<file path="src/rtl/conv_out_writeback.sv">
// conv_out_writeback
// Output stage of a convolution layer. It takes one finished accumulator sum per output pixel
// per output channel, then:
//   - adds the per-channel bias,
//   - rounds away the fractional bits,
//   - applies optional ReLU and saturates to DATA_WIDTH,
//   - writes the word into the output feature RAM at a generated address.
// It raises layer_done once the last word of the layer has been written.
//
// Ports:
//   clock       system clock, rising edge
//   reset       asynchronous, active-low reset
//   start       level from control; its rising edge arms a new layer (and aborts a running one)
//   mac_valid   one-cycle strobe: mac_result holds a complete sum
//   mac_result  signed accumulator sum (ACC_WIDTH)
//   bias_all    per-channel signed bias in output Q format, channel c at [c*DATA_WIDTH +: DATA_WIDTH]
//   out_wren    output RAM write enable
//   out_addr    output RAM write address (ch*W*H + y*W + x)
//   out_data    output RAM write data
//   layer_done  high once all results of the layer are written; held until the next start edge
//   sat_flag    sticky: some result of the current layer saturated
//   seq_err     sticky: mac_valid arrived while idle or done
//
// Pipeline: strobe in cycle t -> S1 (bias add) -> S2 (round) -> S3 (clamp, output regs).
// out_wren is therefore high in cycle t+3. There is no back-pressure.

module conv_out_writeback #(
   parameter int unsigned DATA_WIDTH          = 16,
   parameter int unsigned ACC_WIDTH           = 40,
   parameter int unsigned FRAC_SHIFT          = 8,
   parameter int unsigned NUM_ONEMULT         = 2,
   parameter int unsigned OUT_FEATURE_WIDTH_W = 4,
   parameter int unsigned OUT_FEATURE_WIDTH_H = 4,
   parameter int unsigned ADDR_WIDTH          = 10,
   parameter int unsigned RELU_EN             = 1,
   parameter int unsigned SKIP_FIRST          = 1
) (
   input  logic                              clock,
   input  logic                              reset,
   input  logic                              start,
   input  logic                              mac_valid,
   input  logic signed [ACC_WIDTH-1:0]       mac_result,
   input  logic [DATA_WIDTH*NUM_ONEMULT-1:0] bias_all,
   output logic                              out_wren,
   output logic [ADDR_WIDTH-1:0]             out_addr,
   output logic [DATA_WIDTH-1:0]             out_data,
   output logic                              layer_done,
   output logic                              sat_flag,
   output logic                              seq_err
);

   localparam int unsigned SUM_W  = ACC_WIDTH + 1;
   // One extra bit so that adding the rounding constant can never wrap.
   localparam int unsigned RND_W  = ACC_WIDTH + 2;
   localparam int unsigned CH_W   = (NUM_ONEMULT > 1) ? $clog2(NUM_ONEMULT) : 1;
   localparam int unsigned X_W    = (OUT_FEATURE_WIDTH_W > 1) ? $clog2(OUT_FEATURE_WIDTH_W) : 1;
   localparam int unsigned Y_W    = (OUT_FEATURE_WIDTH_H > 1) ? $clog2(OUT_FEATURE_WIDTH_H) : 1;
   localparam int unsigned SKIP_W = (SKIP_FIRST > 0) ? $clog2(SKIP_FIRST + 1) : 1;
   localparam int unsigned PLANE  = OUT_FEATURE_WIDTH_W * OUT_FEATURE_WIDTH_H;

   localparam logic [CH_W-1:0] CH_LAST = CH_W'(NUM_ONEMULT - 1);
   localparam logic [X_W-1:0]  X_LAST  = X_W'(OUT_FEATURE_WIDTH_W - 1);
   localparam logic [Y_W-1:0]  Y_LAST  = Y_W'(OUT_FEATURE_WIDTH_H - 1);

   localparam logic [RND_W-1:0] HALF = RND_W'(1) << (FRAC_SHIFT - 1);
   localparam logic signed [RND_W-1:0] MAX_V =
      {{(RND_W - DATA_WIDTH + 1){1'b0}}, {(DATA_WIDTH - 1){1'b1}}};
   localparam logic signed [RND_W-1:0] MIN_V =
      {{(RND_W - DATA_WIDTH + 1){1'b1}}, {(DATA_WIDTH - 1){1'b0}}};
   localparam logic [DATA_WIDTH-1:0] DATA_MAX = {1'b0, {(DATA_WIDTH - 1){1'b1}}};
   localparam logic [DATA_WIDTH-1:0] DATA_MIN = {1'b1, {(DATA_WIDTH - 1){1'b0}}};

   typedef enum logic [1:0] {StIdle, StRun, StFlush, StDone} state_e;

   state_e state_q, state_d;

   logic                   start_q;
   logic                   start_edge;
   logic [CH_W-1:0]        ch_q, ch_d, ch_eff;
   logic [X_W-1:0]         x_q, x_d, x_eff;
   logic [Y_W-1:0]         y_q, y_d, y_eff;
   logic [SKIP_W-1:0]      skip_q, skip_d, skip_eff;
   logic                   active, take, skip_hit, last_take, seq_hit, done_set;

   logic                   v1_q, v2_q;
   logic [DATA_WIDTH-1:0]  bias_sel;
   logic signed [SUM_W-1:0] bias_ext, acc_ext, sum_d, sum_q;
   logic [ADDR_WIDTH-1:0]  addr_d, addr1_q, addr2_q;
   logic signed [RND_W-1:0] rnd_sum, r_d, r_q;
   logic [DATA_WIDTH-1:0]  data_s3;
   logic                   sat_s3;

   assign start_edge = start & ~start_q;

   // ---------------------------------------------------------------------------------------------
   // FSM: state register
   // ---------------------------------------------------------------------------------------------
   always_ff @(posedge clock or negedge reset) begin
      if (!reset) begin
         state_q <= StIdle;
      end else begin
         state_q <= state_d;
      end
   end

   // FSM: next state. A start edge from any state begins a new layer. The sample arriving in
   // the same cycle already belongs to that new layer.
   always_comb begin
      state_d = state_q;
      if (start_edge) begin
         state_d = last_take ? StFlush : StRun;
      end else begin
         case (state_q)
            StRun:   if (last_take) state_d = StFlush;
            StFlush: if (!v1_q && !v2_q) state_d = StDone;
            default: state_d = state_q;
         endcase
      end
   end

   // FSM: outputs (per-cycle control strobes)
   always_comb begin
      active   = start_edge || (state_q == StRun);
      seq_hit  = mac_valid && !start_edge && ((state_q == StIdle) || (state_q == StDone));
      // In FLUSH the last word sits in the output register once S1/S2 are empty.
      done_set = !start_edge && (state_q == StFlush) && !v1_q && !v2_q;
   end

   // ---------------------------------------------------------------------------------------------
   // Sample counters and skip handling
   // ---------------------------------------------------------------------------------------------
   always_comb begin
      ch_eff   = start_edge ? '0 : ch_q;
      x_eff    = start_edge ? '0 : x_q;
      y_eff    = start_edge ? '0 : y_q;
      skip_eff = start_edge ? SKIP_W'(SKIP_FIRST) : skip_q;

      take      = mac_valid && active && (skip_eff == '0);
      skip_hit  = mac_valid && active && (skip_eff != '0);
      last_take = take && (ch_eff == CH_LAST) && (x_eff == X_LAST) && (y_eff == Y_LAST);

      ch_d   = ch_eff;
      x_d    = x_eff;
      y_d    = y_eff;
      skip_d = skip_hit ? (skip_eff - SKIP_W'(1)) : skip_eff;
      if (take) begin
         if (ch_eff == CH_LAST) begin
            ch_d = '0;
            if (x_eff == X_LAST) begin
               x_d = '0;
               y_d = (y_eff == Y_LAST) ? '0 : (y_eff + Y_W'(1));
            end else begin
               x_d = x_eff + X_W'(1);
            end
         end else begin
            ch_d = ch_eff + CH_W'(1);
         end
      end
   end

   // ---------------------------------------------------------------------------------------------
   // Datapath
   // ---------------------------------------------------------------------------------------------
   // S1: bias add. Bias is in output Q format, so align it to the accumulator's binary point.
   always_comb begin
      bias_sel = bias_all[DATA_WIDTH-1:0];
      for (int unsigned c = 0; c < NUM_ONEMULT; c++) begin
         if (ch_eff == CH_W'(c)) bias_sel = bias_all[c*DATA_WIDTH +: DATA_WIDTH];
      end
      bias_ext = {{(SUM_W - DATA_WIDTH){bias_sel[DATA_WIDTH-1]}}, bias_sel} <<< FRAC_SHIFT;
      acc_ext  = {mac_result[ACC_WIDTH-1], mac_result};
      sum_d    = acc_ext + bias_ext;
      addr_d   = ADDR_WIDTH'(32'(ch_eff) * PLANE + 32'(y_eff) * OUT_FEATURE_WIDTH_W
                             + 32'(x_eff));
   end

   // S2: round half up, then arithmetic shift.
   always_comb begin
      rnd_sum = {sum_q[SUM_W-1], sum_q} + HALF;
      r_d     = rnd_sum >>> FRAC_SHIFT;
   end

   // S3: ReLU takes precedence, so a clamped negative never counts as saturation.
   always_comb begin
      data_s3 = r_q[DATA_WIDTH-1:0];
      sat_s3  = 1'b0;
      if ((RELU_EN != 0) && r_q[RND_W-1]) begin
         data_s3 = '0;
      end else if (r_q > MAX_V) begin
         data_s3 = DATA_MAX;
         sat_s3  = 1'b1;
      end else if (r_q < MIN_V) begin
         data_s3 = DATA_MIN;
         sat_s3  = 1'b1;
      end
   end

   // ---------------------------------------------------------------------------------------------
   // Registers. A start edge flushes S2/S3 in the same cycle, so the old layer writes nothing
   // further. S1 is reloaded with whatever the new layer accepts.
   // ---------------------------------------------------------------------------------------------
   always_ff @(posedge clock or negedge reset) begin
      if (!reset) begin
         start_q    <= 1'b0;
         ch_q       <= '0;
         x_q        <= '0;
         y_q        <= '0;
         skip_q     <= '0;
         v1_q       <= 1'b0;
         sum_q      <= '0;
         addr1_q    <= '0;
         v2_q       <= 1'b0;
         r_q        <= '0;
         addr2_q    <= '0;
         out_wren   <= 1'b0;
         out_addr   <= '0;
         out_data   <= '0;
         layer_done <= 1'b0;
         sat_flag   <= 1'b0;
         seq_err    <= 1'b0;
      end else begin
         start_q <= start;
         ch_q    <= ch_d;
         x_q     <= x_d;
         y_q     <= y_d;
         skip_q  <= skip_d;

         v1_q <= take;
         if (take) begin
            sum_q   <= sum_d;
            addr1_q <= addr_d;
         end

         v2_q <= v1_q && !start_edge;
         if (v1_q) begin
            r_q     <= r_d;
            addr2_q <= addr1_q;
         end

         out_wren <= v2_q && !start_edge;
         if (v2_q && !start_edge) begin
            out_data <= data_s3;
            out_addr <= addr2_q;
         end

         layer_done <= !start_edge && (layer_done || done_set);
         sat_flag   <= !start_edge && (sat_flag || (v2_q && sat_s3));
         seq_err    <= !start_edge && (seq_err || seq_hit);
      end
   end

endmodule

</file>
<file path="config.mk">
export PLATFORM = asap7
export DESIGN_NAME = conv_out_writeback
export DESIGN_NICKNAME = d
export VERILOG_FILES = /design/src/rtl/conv_out_writeback.sv
export SDC_FILE = /design/constraint.sdc
export NUM_CORES = 1
export LEC_CHECK = 0
export BUFFER_PORTS_ARGS = -buffer_cell BUFx4_ASAP7_75t_R
export CAP_MARGIN = 20
export CELL_PAD_IN_SITES_DETAIL_PLACEMENT = 1
export CELL_PAD_IN_SITES_GLOBAL_PLACEMENT = 1
export CORE_UTILIZATION = 48
export CORNER = TC
export DETAILED_ROUTE_END_ITERATION = 7
export HOLD_SLACK_MARGIN = 8.0
export PLACE_DENSITY = 0.91
export RECOVER_POWER = 100
export REMOVE_ABC_BUFFERS = 1
export SETUP_SLACK_MARGIN = 5.0
export SYNTH_ARGS = -nofsm -noshare
export SYNTH_HDL_FRONTEND = slang
export SYNTH_SLANG_ARGS = --single-unit
</file>
<file path="constraint.sdc">
# times in ps, capacitances in fF
create_clock -name clock -period 650 [get_ports clock]
set_input_delay 65 -clock clock [delete_from_list [all_inputs] [get_ports clock]]
set_output_delay 65 -clock clock [all_outputs]
set_load 1 [all_outputs]
</file>
# Word-level counts from Yosys, hierarchy flattened
# Index checks and enable logic that the tools add are counted.
dict set report totals {
  ff_bits 136
  input_bits 76
  out_inout_bits 30
  elab_cells 93
}
dict set report classes {
  add_sub_neg 8
  magnitude_cmp 2
  n_eq_ne 7
  n_mux 26
  n_bitwise 3
  reduce_logical 29
}
# operator n
set ops {}
lappend ops {{$mux 16} 4}
lappend ops {{$add 41x9->42 const B} 1}
lappend ops {{$add 40x24->41} 1}
lappend ops {{$gt 34x16->1 const B} 1}
lappend ops {{$lt 34x16->1 const B} 1}
lappend ops {{$mux 2} 13}
lappend ops {{$logic_and 1x1->1} 18}
lappend ops {{$eq 2x2->1 const B} 4}
lappend ops {{$mux 1} 8}
lappend ops {{$add 6x2->7} 1}
lappend ops {{$add 5x4->6} 1}
lappend ops {{$ne 3x3->1 const B} 2}
lappend ops {{$logic_or 1x1->1} 5}
lappend ops {{$add 2x1->2 const B} 2}
lappend ops {{$pmux 2 s2} 1}
lappend ops {{$logic_not 1->1} 3}
lappend ops {{$reduce_and 3->1} 1}
lappend ops {{$reduce_bool 3->1} 1}
lappend ops {{$eq 2x1->1 const B} 1}
lappend ops {{$logic_not 2->1} 1}
lappend ops {{$not 1->1} 2}
lappend ops {{$add 1x1->1 const B} 1}
lappend ops {{$and 1x1->1} 1}
lappend ops {{$sub 1x1->1 const B} 1}

# Depth between registers and ports, before layout
# Gate-level depths: netlist of the first run.
dict set report depth {
  depth_word 11
  depth_mapped 14
  mapped_depth_nobuf 12
}

# Worst setup path after synthesis of the first run
# No wires, ideal clock.
dict set report synth_path {
  path_type {register to register}
  start {reg sum_q[7]}
  end {reg r_q[32]}
  setup_time_ps 8.4
  t_arrival_ps 487.9
  t_required_ps 641.6
  path_slack_ps 153.7
  stages_incl_launch_ff 10
  n_path_buf 0
  period_less_slack_ps 496.3
  path_cell_list {DFFASRHQNx1 > OR5x1 > OR5x1 > OR5x1 > OR3x1 > OR4x1 > OR4x1 > NOR2x1 > XNOR2x2 > OA21x2}
}
dict set report synth_between {
  elab_chain_cells 1
}
# item line
set synth_rtl {}
lappend synth_rtl {{from (decl)} 87} ;# logic signed [SUM_W-1:0] bias_ext, acc_ext, sum_d, sum_q;
lappend synth_rtl {{from (signal assigned)} 230} ;# sum_q <= sum_d;
lappend synth_rtl {{$add 41x9->42} 179} ;# rnd_sum = {sum_q[SUM_W-1], sum_q} + HALF;
lappend synth_rtl {{to (signal assigned)} 236} ;# r_q <= r_d;
lappend synth_rtl {{to (decl)} 89} ;# logic signed [RND_W-1:0] rnd_sum, r_d, r_q;
# Every way passes these cells.
# A chain may end at the register's enable or synchronous reset.

# Final worst setup path of the first run
dict set report layout_path {
  start {reg ch_q}
  end {reg sum_q[39]}
}
dict set report layout_between {
  elab_chain_cells 3
}
# item line
set layout_rtl {}
lappend layout_rtl {{from (decl)} 79} ;# logic [CH_W-1:0] ch_q, ch_d, ch_eff;
lappend layout_rtl {{from (signal assigned)} 223} ;# ch_q <= ch_d;
lappend layout_rtl {{$mux 1} 133} ;# ch_eff = start_edge ? '0 : ch_q;
lappend layout_rtl {{$mux 16} 168} ;# if (ch_eff == CH_W'(c)) bias_sel = bias_all[c*DATA_WIDTH +: DATA_WIDTH];
lappend layout_rtl {{$add 40x24->41} 172} ;# sum_d = acc_ext + bias_ext;
lappend layout_rtl {{net sum_d[39]} 87}
# The timed path passes the listed nets, and every way through them passes these cells.

==> qor.csv, run 1 <==
metric,value,unit
cp_max_fo,17,
max-clock-path-buffers,2,
crit_type,register to register,
drive_gt1_frac,0.340,
rows,57,
grt_start_max_net_pins,75,
tns,0,ps
drcViolationCount,0,
area_growth,17.2,%
num_vias,8733,
clk_pin_slew,14,ps
dp_slack,65.8,ps
h-tree-depth,4,
status,"complete, but fails checks",
netlist-cell-type-count,36,
cp-startpoint,ch_q$_DFF_PN0_,
synthCells,892,
power.switching,0.322,mW
yosysWarnings,1,
ys_seq_elements,113,
cts_buffers,17,
fin_util,0.577,
layout.nets,1160,
final_cell_area,139,sq um
die_w,17.7,um
async_reset_ff_frac,1.00,
synth_area,119,sq um
cts_tree,done,
place.gp.congestion,0.552,
hold_path_depth,2,
ant_nets,0,
track_usage,0.0966,
die_area,314,sq um
seqCellArea,42.8,sq um
syn_area_per_cell,0.133,sq um
cts_sinks,113,
ios,106,
m4_length,213,um
route.m3.wl,1280,um
p_seq_frac,0.355,
finalHoldViolations,0,
start_util,0.492,
core_area,241,sq um
io_buffer_count,92,
max_freq,1.79,GHz
synth_area_leaders,"DFFASRHQNx1 36%, AND2x2 6.3%, AO21x1 6.0%, AND3x1 5.0%, XNOR2x2 4.6%",
synthFlopType,DFFASRHQNx1,
yosysTopAreaCellShare,0.361,
min_from,mac_result[7],
cts_setup_buffers,0,
rsz0062_at_grt,no,
antenna_cells,0,
drv_cap,0,
p_per_area,7200,mW/mm^2
multiInputGateArea,68.9,sq um
die_y,17.7,um
hold_path_class,input port to register,
drtIter0Drc,217,
fillCellCount,1745,
grt_pass1_wl,4100,um
wl,2480,um
avgViaCountPerCell,7.24,
p_int,0.679,mW
firstDrtPassIters,4,
p_comb_frac,0.407,
cts_root_buf,BUFx4,
arrival,620,ps
min_period_over_period,0.859,
synth.most_common_cell,DFFASRHQNx1,
r2r_start,ch_q$_DFF_PN0_,
grt-ovfl-total,0,
ir_worst_vdd,3.05,mV
finalWorstSetupSlack,91.3,ps
slew_headroom,-0.0519,
leakagePower,99.0,nW
critPathRequiredTime,712,ps
place_hpwl,1840,um
reg2regPathDepth,11,
ys_seq_area_frac,0.361,
yosys.area.top_type,DFFASRHQNx1,
drv_slew,72,
p_sw_frac,0.321,
worst_pin_slew,337,ps
drt-m2-wl,935,um
grt_pass1_vias,8419,
synth_top_cells_by_count,"113 x DFFASRHQNx1, 86 x AND2x2, 81 x AO21x1",
clock_latency,84,ps
wire_per_inst,2.06,um
startpoint_type,register,
clock_skew,7.00,ps
dpl_cell_area,134,sq um
violations,max-slew violations,
crit_path_end_kind,register,
pwr-share-clk,0.238,
setup_viol,0,
period_needed,559,ps
stage by stage:
stage                     total power [mW]  std cells  hold WS (ps)
after floorplan                      0.671        958          43.8
after global placement               0.755       1174          57.2
after detailed placement             0.764       1174          57.5
after CTS                             1.00       1205          11.9
after global routing                  1.04       1206          10.1
final                                 1.00       1206          12.9
cells by family (layout without fill, tap and decap cells):
kind of cell	Yosys count	in the layout	synth area share
simple gates	365	365	0.285
compound gates	225	225	0.209
other cells	2	119	0.000737
fa+ha+maj	8	8	0.0101
xor+xnor	57	57	0.0770
flops	113	113	0.361
buf+inv	122	205	0.0575
critical path, cell delays in order (launching register included):
cell	delay, ps
DFFASRHQNx1	79
AO21x1	75
BUFx2	61
NAND3x1	32
AND4x1	44
AND3x1	36
AND3x1	32
AO21x1	44
OR2x2	32
AOI211x1	27
FAx1	44
AO21x1	23
sequential cells by signal (all words and copies together) (netlist names), 2 cells and up:
signal / cells
r_q: 34
sum_q: 34
out_data: 15
addr1_q: 5
addr2_q: 5
out_addr: 5
state_q: 2
x_q: 2
y_q: 2
routing by layer:
| layer | GRT usage | vias to the layer above | share of wire |
|---|---|---|---|
| M7 | 0 | - | 0 |
| M6 | 0 | 0 | 0 |
| M5 | 0.0207 | 0 | 0.021 |
| M4 | 0.0253 | 57 | 0.086 |
| M3 | 0.200 | 431 | 0.52 |
| M2 | 0.224 | 4876 | 0.38 |
| M1 | - | 3369 | - |
final cells by class:
| class | instances | area share |
|---|---|---|
| well taps | 114 | 0.0239 |
| flip-flops and latches | 113 | 0.308 |
| inverters | 71 | 0.0223 |
| repair buffers | 105 | 0.0757 |
| clock inverters | 2 | 0.00115 |
| tie cells | 119 | 0.0374 |
| clock buffers | 27 | 0.0362 |
| multi-input cells | 655 | 0.495 |
worst paths after layout:
check	to	slack, ps
setup / recovery	sum_q[39]$_DFFE_PN0P_	91
hold / removal	sum_q[7]$_DFFE_PN0P_	13
setup reg to reg	sum_q[39]$_DFFE_PN0P_	91
hold reg to reg	addr2_q[1]$_DFFE_PN0P_	56
max in group asynchronous	out_data[10]$_DFFE_PN0P_	412
min in group asynchronous	sum_q[36]$_DFFE_PN0P_	39
layout by cell type, fill, tap and decap left out, types with 20 or more instances in the layout:
cell type,count
DFFASRHQNx1,113
TIEHIx1,113
BUFx4,92
AND2x2,86
AO21x1,81
INVx1,71
AND3x1,68
OR3x1,51
OA21x2,46
NAND2x1,43
XNOR2x2,34
NOR2x1,30
OAI21x1,24
OR4x1,23
XOR2x2,23
AOI21x1,21
OR2x2,21
BUFx10,21
AND4x1,20
power by group through the flow:
stage | registers (mW) | logic [mW] | clock network [mW]
6_report | 0.356 | 0.408 | 0.238
5_1_grt | 0.360 | 0.429 | 0.246
4_1_cts | 0.356 | 0.409 | 0.239
3_5_place_dp | 0.358 | 0.406 | 0
3_3_place_gp | 0.356 | 0.399 | 0
2_1_floorplan | 0.351 | 0.320 | 0
timing repair:
item | 4_1_cts | 5_1_grt
setup endpoints to repair | 0 | 0
hold buffers | 2 | 0
hold endpoints to repair | 2 | 0
resized for setup | 0 | 0
Power figures use the tool's default switching activity.
==> run 2: changes to the inputs <==
--- a/config.mk
+++ b/config.mk
@@ -13,10 +13,11 @@
 export CORNER = TC
 export DETAILED_ROUTE_END_ITERATION = 7
 export HOLD_SLACK_MARGIN = 8.0
-export PLACE_DENSITY = 0.91
+export PLACE_DENSITY_LB_ADDON = 0.1
 export RECOVER_POWER = 100
 export REMOVE_ABC_BUFFERS = 1
 export SETUP_SLACK_MARGIN = 5.0
 export SYNTH_ARGS = -nofsm -noshare
 export SYNTH_HDL_FRONTEND = slang
 export SYNTH_SLANG_ARGS = --single-unit
+export TNS_END_PERCENT = 30
==> run 2 against run 1 <==
Net effect:
- the flow still finishes with violations (max-slew violations)
- worst hold slack improved by 2.3 ps
- routed wire length decreased by 2.5%
- clock-buffer cell count is 1 higher
- first-iteration DRC count fell by 24%
- critical path depth grew 1
- via count shrank 1.7%
- global-route usage shrank 0.15 points
- non-clock buffer count increased by 4
- die area is the same
- largest power group unchanged
==> qor.csv, run 2 (synthesis results as in run 1) <==
metric,value,unit
status,"complete, but fails checks",
violations,max-slew violations,
p_sw_frac,0.320,
grt_pass1_wl,4010,um
rsz0062_at_grt,no,
drv_cap,0,
wire_per_inst,2.00,um
finalHoldViolations,0,
cts_buffers,17,
p_int,0.691,mW
r2r_end,sum_q[40]$_DFFE_PN0P_,
tns,0,ps
placedCellCount,1176,
core_area,241,sq um
rows,57,
period_needed,575,ps
hold_path_class,input port to register,
critPathRequiredTime,706,ps
place_hpwl,1840,um
num_vias,8583,
cts_setup_buffers,0,
drtIter0Drc,165,
final_cells,1213,
drv_slew,81,
max_freq,1.74,GHz
worstPathCellList,AO21x1 > BUFx2 > AND3x1 > OR4x1 > AND2x2 > AO21x1 > AO21x1 > OR2x2 > AOI211x1 > FAx1 > AND2x2 > AOI21x1,
power,1.02,mW
place.gp.congestion,0.555,
area_growth,17.8,%
ir_worst_vdd,2.84,mV
clock_latency,84,ps
grt_start_max_net_pins,81,
worst_pin_slew,387,ps
die_y,17.7,um
post_cts_resized,0,
grt_pass1_vias,8266,
h-tree-depth,4,
drive_gt1_frac,0.344,
pwr-share-clk,0.252,
p_seq_frac,0.349,
avgViaCountPerCell,7.08,
p_per_area,7270,mW/mm^2
clock_skew,6.07,ps
clk_pin_slew,15,ps
die_w,17.7,um
track_usage,0.0951,
start_util,0.492,
crit_path_top_delay_cell,AO21x1,
most-common-layout-cells,"113 x DFFASRHQNx1, 113 x TIEHIx1, 92 x BUFx4, 86 x AND2x2, 81 x AO21x1",
cts_sinks,113,
max-clock-path-buffers,2,
layout.nets,1164,
drcViolationCount,0,
ios,106,
hold_path_depth,3,
io_buffer_count,92,
cp_max_fo,21,
min_period_over_period,0.885,
route.m3.wl,1160,um
grt-ovfl-total,0,
crit_path_end_kind,register,
arrival,631,ps
drt-m2-wl,1030,um
die_area,314,sq um
ant_nets,0,
leakagePower,99.8,nW
startpoint_type,register,
slew_headroom,-0.209,
r2r_start,ch_q$_DFF_PN0_,
power.switching,0.325,mW
whs_endpoint,skip_q$_DFF_PN0_,
reg2regPathDepth,12,
crit_type,register to register,
min_from,mac_valid,
reg_top3,"r_q x34, sum_q x34, out_data x15",
rrSetupSlack,75,ps
cts_root_buf,BUFx4,
antenna_cells,0,
p_comb_frac,0.399,
cts_tree,done,
firstDrtPassIters,4,
cp_common_cell,AO21x1,
cp-startpoint,ch_q$_DFF_PN0_,
slowest_delay,82,ps
m4_length,178,um
wl,2420,um
crit_buf_inv,1,
critPathTopFamily,compound AO/OA/AOI/OAI gates,
setup_viol,0,
run 2: cell types whose count changed in the layout (fill, tap and decap cells not counted), sizes merged:
cell | before | now
BUF | 132 | 137
INV | 73 | 75
run 2: worst min-delay path: cells and delay by family:
kind,cells,cell delay [ps]
buf+inv,2,36
compound gates,1,11
run 2: layer usage:
layer / part of all wire / GRT usage / vias up
M1: - / - / 3380
M2: 0.42 / 0.233 / 4766
M3: 0.48 / 0.184 / 381
M4: 0.074 / 0.0257 / 56
M5: 0.025 / 0.0239 / 0
M6: 0 / 0 / 0
M7: 0 / 0 / -
run 2: power by group through the flow:
stage / logic [mW] / registers, mW / clock network, mW
6_report: 0.405 / 0.355 / 0.256
5_1_grt: 0.428 / 0.361 / 0.266
4_1_cts: 0.409 / 0.355 / 0.258
3_5_place_dp: 0.407 / 0.359 / 0
3_3_place_gp: 0.402 / 0.357 / 0
2_1_floorplan: 0.320 / 0.351 / 0
run 2: cell type report:
type | count | area, sq um
Clock buffer | 28 | 5.34
Inverter | 71 | 3.11
Timing Repair Buffer | 109 | 10.7
Tie cell | 119 | 5.21
Tap cell | 114 | 3.32
Sequential cell | 113 | 42.8
Multi-Input combinational cell | 655 | 68.9
Clock inverter | 4 | 0.365
Fill cell | 1806 | 101
run 2: per-stage QoR:
| step | hold slack (ps) | util | setup WS, ps | cell area, sq um |
|---|---|---|---|---|
| final | 15.3 | 0.580 | 74.7 | 140 |
| after global routing | 12.0 | 0.580 | 50.5 | 140 |
| after CTS | 11.0 | 0.580 | 82.1 | 140 |
| after detailed placement | 58.7 | 0.556 | 76.9 | 134 |
| after global placement | 57.0 | 0.556 | 82.8 | 134 |
| after floorplan | 43.8 | - | -8.70 | 120 |
run 2: worst max path at each step:
| stage | end | slack [ps] | cells after the start |
|---|---|---|---|
| 2_1_floorplan | sum_q[38]$_DFFE_PN0P_ | -9 | 7 |
| 3_3_place_gp | sum_q[39]$_DFFE_PN0P_ | 83 | 12 |
| 3_5_place_dp | sum_q[39]$_DFFE_PN0P_ | 77 | 12 |
| 4_1_cts | sum_q[39]$_DFFE_PN0P_ | 82 | 11 |
| 5_1_grt | sum_q[40]$_DFFE_PN0P_ | 50 | 12 |
| 6_report | sum_q[40]$_DFFE_PN0P_ | 75 | 12 |
run 2: timing repair:
item,4_1_cts,5_1_grt
hold endpoints to repair,2,5
hold buffers,2,3
setup endpoints to repair,0,0
==> run 3: changes to the inputs <==
--- a/config.mk
+++ b/config.mk
@@ -9,8 +9,9 @@
 export CAP_MARGIN = 20
 export CELL_PAD_IN_SITES_DETAIL_PLACEMENT = 1
 export CELL_PAD_IN_SITES_GLOBAL_PLACEMENT = 1
-export CORE_UTILIZATION = 48
+export CORE_UTILIZATION = 49
 export CORNER = TC
+export CTS_BUF_LIST = BUFx8_ASAP7_75t_R
 export DETAILED_ROUTE_END_ITERATION = 7
 export HOLD_SLACK_MARGIN = 8.0
 export PLACE_DENSITY_LB_ADDON = 0.1
==> run 3 against run 2 <==
Net effect:
- combinational power hardly changed
- sequential cell count is the same
- final cell count down 0.49%
- the flow still finishes with violations (max-slew violations)
- largest cell class unchanged
- global-route usage rose by 0.068 points
- design area is 1.5% lower
- largest power group unchanged
- worst hold slack improved by 0.42 ps
- sequential share of layout area is 0.45 points higher
==> qor.csv, run 3 (synthesis results as in run 1) <==
metric,value,unit
place.gp.congestion,0.541,
drv_cap,0,
hold_slack,15.7,ps
io_buffer_count,92,
rsz0062_at_grt,no,
die_area,308,sq um
startpoint_type,register,
leakagePower,96.3,nW
start_util,0.498,
seqCellArea,42.8,sq um
grt_pass1_wl,3930,um
place_hpwl,1830,um
hold_path_class,input port to register,
drive_gt1_frac,0.339,
critPathTopFamily,compound AO/OA/AOI/OAI gates,
wire_per_inst,1.96,um
clock_latency,63,ps
multiInputGateArea,68.9,sq um
slew_headroom,-0.0137,
drv_slew,40,
ir_worst_vdd,2.62,mV
status,"complete, but fails checks",
grt_pass1_vias,8061,
reg_top3,"r_q x34, sum_q x34, out_data x15",
drcViolationCount,0,
antenna_cells,0,
crit_path_end_kind,register,
fillCellCount,1760,
die_y,17.6,um
wl,2370,um
num_vias,8566,
cp_max_fo,32,
ant_nets,0,
postCtsHoldBufs,0,
min_period_over_period,0.885,
crit_buf_inv,3,
avgViaCountPerCell,7.10,
rows,57,
min_from,start,
cts_setup_buffers,0,
r2r_start,ch_q$_DFF_PN0_,
firstDrtPassIters,4,
grt-ovfl-total,0,
cts_root_buf,BUFx8,
clk_pin_slew,16,ps
cp.depth,12,
critPathRequiredTime,693,ps
period_needed,576,ps
fin_util,0.577,
h-tree-depth,4,
post_cts_resized,0,
cts_sinks,113,
cp-startpoint,ch_q$_DFF_PN0_,
power,0.945,mW
area_growth,16.1,%
cts_tree,done,
final_cell_area,138,sq um
worstPathCellList,AO21x1 > NAND2x1 > BUFx2 > AND2x2 > INVx1 > BUFx2 > AO221x1 > OA211x2 > AO22x1 > AO221x1 > XNOR2x2 > AO21x1,
max-clock-path-buffers,2,
cts_buffers,17,
grt_start_max_net_pins,62,
setup_viol,0,
reg2regPathDepth,12,
crit_type,register to register,
violations,max-slew violations,
ios,106,
p_per_area,6860,mW/mm^2
worst_pin_slew,324,ps
drtIter0Drc,228,
hold_path_depth,1,
crit_path_top_delay_cell,AO21x1,
max_freq,1.74,GHz
arrival,618,ps
die_w,17.6,um
slowest_delay,81,ps
layout.nets,1158,
track_usage,0.0958,
clock_skew,5.08,ps
finalHoldViolations,0,
most-common-layout-cells,"113 x DFFASRHQNx1, 113 x TIEHIx1, 91 x BUFx4, 86 x AND2x2, 81 x AO21x1",
core_area,239,sq um
dpl_cell_area,134,sq um
==> run 3: routing by layer <==
metal | share of wire | routed length (um) | GRT usage | vias up
M1 | - | - | - | 3368
M2 | 0.43 | 1020 | 0.244 | 4784
M3 | 0.47 | 1120 | 0.181 | 358
M4 | 0.075 | 178 | 0.0260 | 56
M5 | 0.018 | 42 | 0.0189 | 0
M6 | 0 | 0 | 0 | 0
M7 | 0 | 0 | 0 | -
==> run 3: worst paths after layout <==
kind | end | slack [ps]
hold reg to reg | skip_q$_DFF_PN0_ | 57
max in group asynchronous | r_q[6]$_DFFE_PN0P_ | 390
setup / recovery | sum_q[29]$_DFFE_PN0P_ | 74
setup reg to reg | sum_q[29]$_DFFE_PN0P_ | 74
hold / removal | start_q$_DFF_PN0_ | 16
min in group asynchronous | out_addr[2]$_DFFE_PN0P_ | 56
==> run 3: layout make-up <==
| type | count | share of cell area |
|---|---|---|
| Tap cell | 114 | 0.0241 |
| Inverter | 71 | 0.0225 |
| Tie cell | 119 | 0.0378 |
| Clock buffer | 17 | 0.0216 |
| Multi-Input combinational cell | 655 | 0.500 |
| Timing Repair Buffer | 103 | 0.0740 |
| Clock inverter | 15 | 0.00847 |
| Sequential cell | 113 | 0.311 |
==> run 3: power breakdown <==
part | internal, mW | switching, mW | total [mW] | leakage, nW
clock network | 0.0976 | 0.0894 | 0.187 | 5.34
logic | 0.227 | 0.177 | 0.404 | 70.9
registers | 0.293 | 0.0606 | 0.354 | 20.0
total | 0.618 | 0.327 | 0.945 | 96.3
==> run 3: metrics by stage <==
| step | std cells | worst slack, ps | setup TNS [ps] |
|---|---|---|---|
| finish | 1207 | 74.5 | 0 |
| CTS | 1207 | 90.3 | 0 |
| global route | 1207 | 47.1 | 0 |
| detailed placement | 1175 | 86.4 | 0 |
| global placement | 1175 | 88.1 | 0 |
| floorplan | 958 | -8.70 | -8.70 |
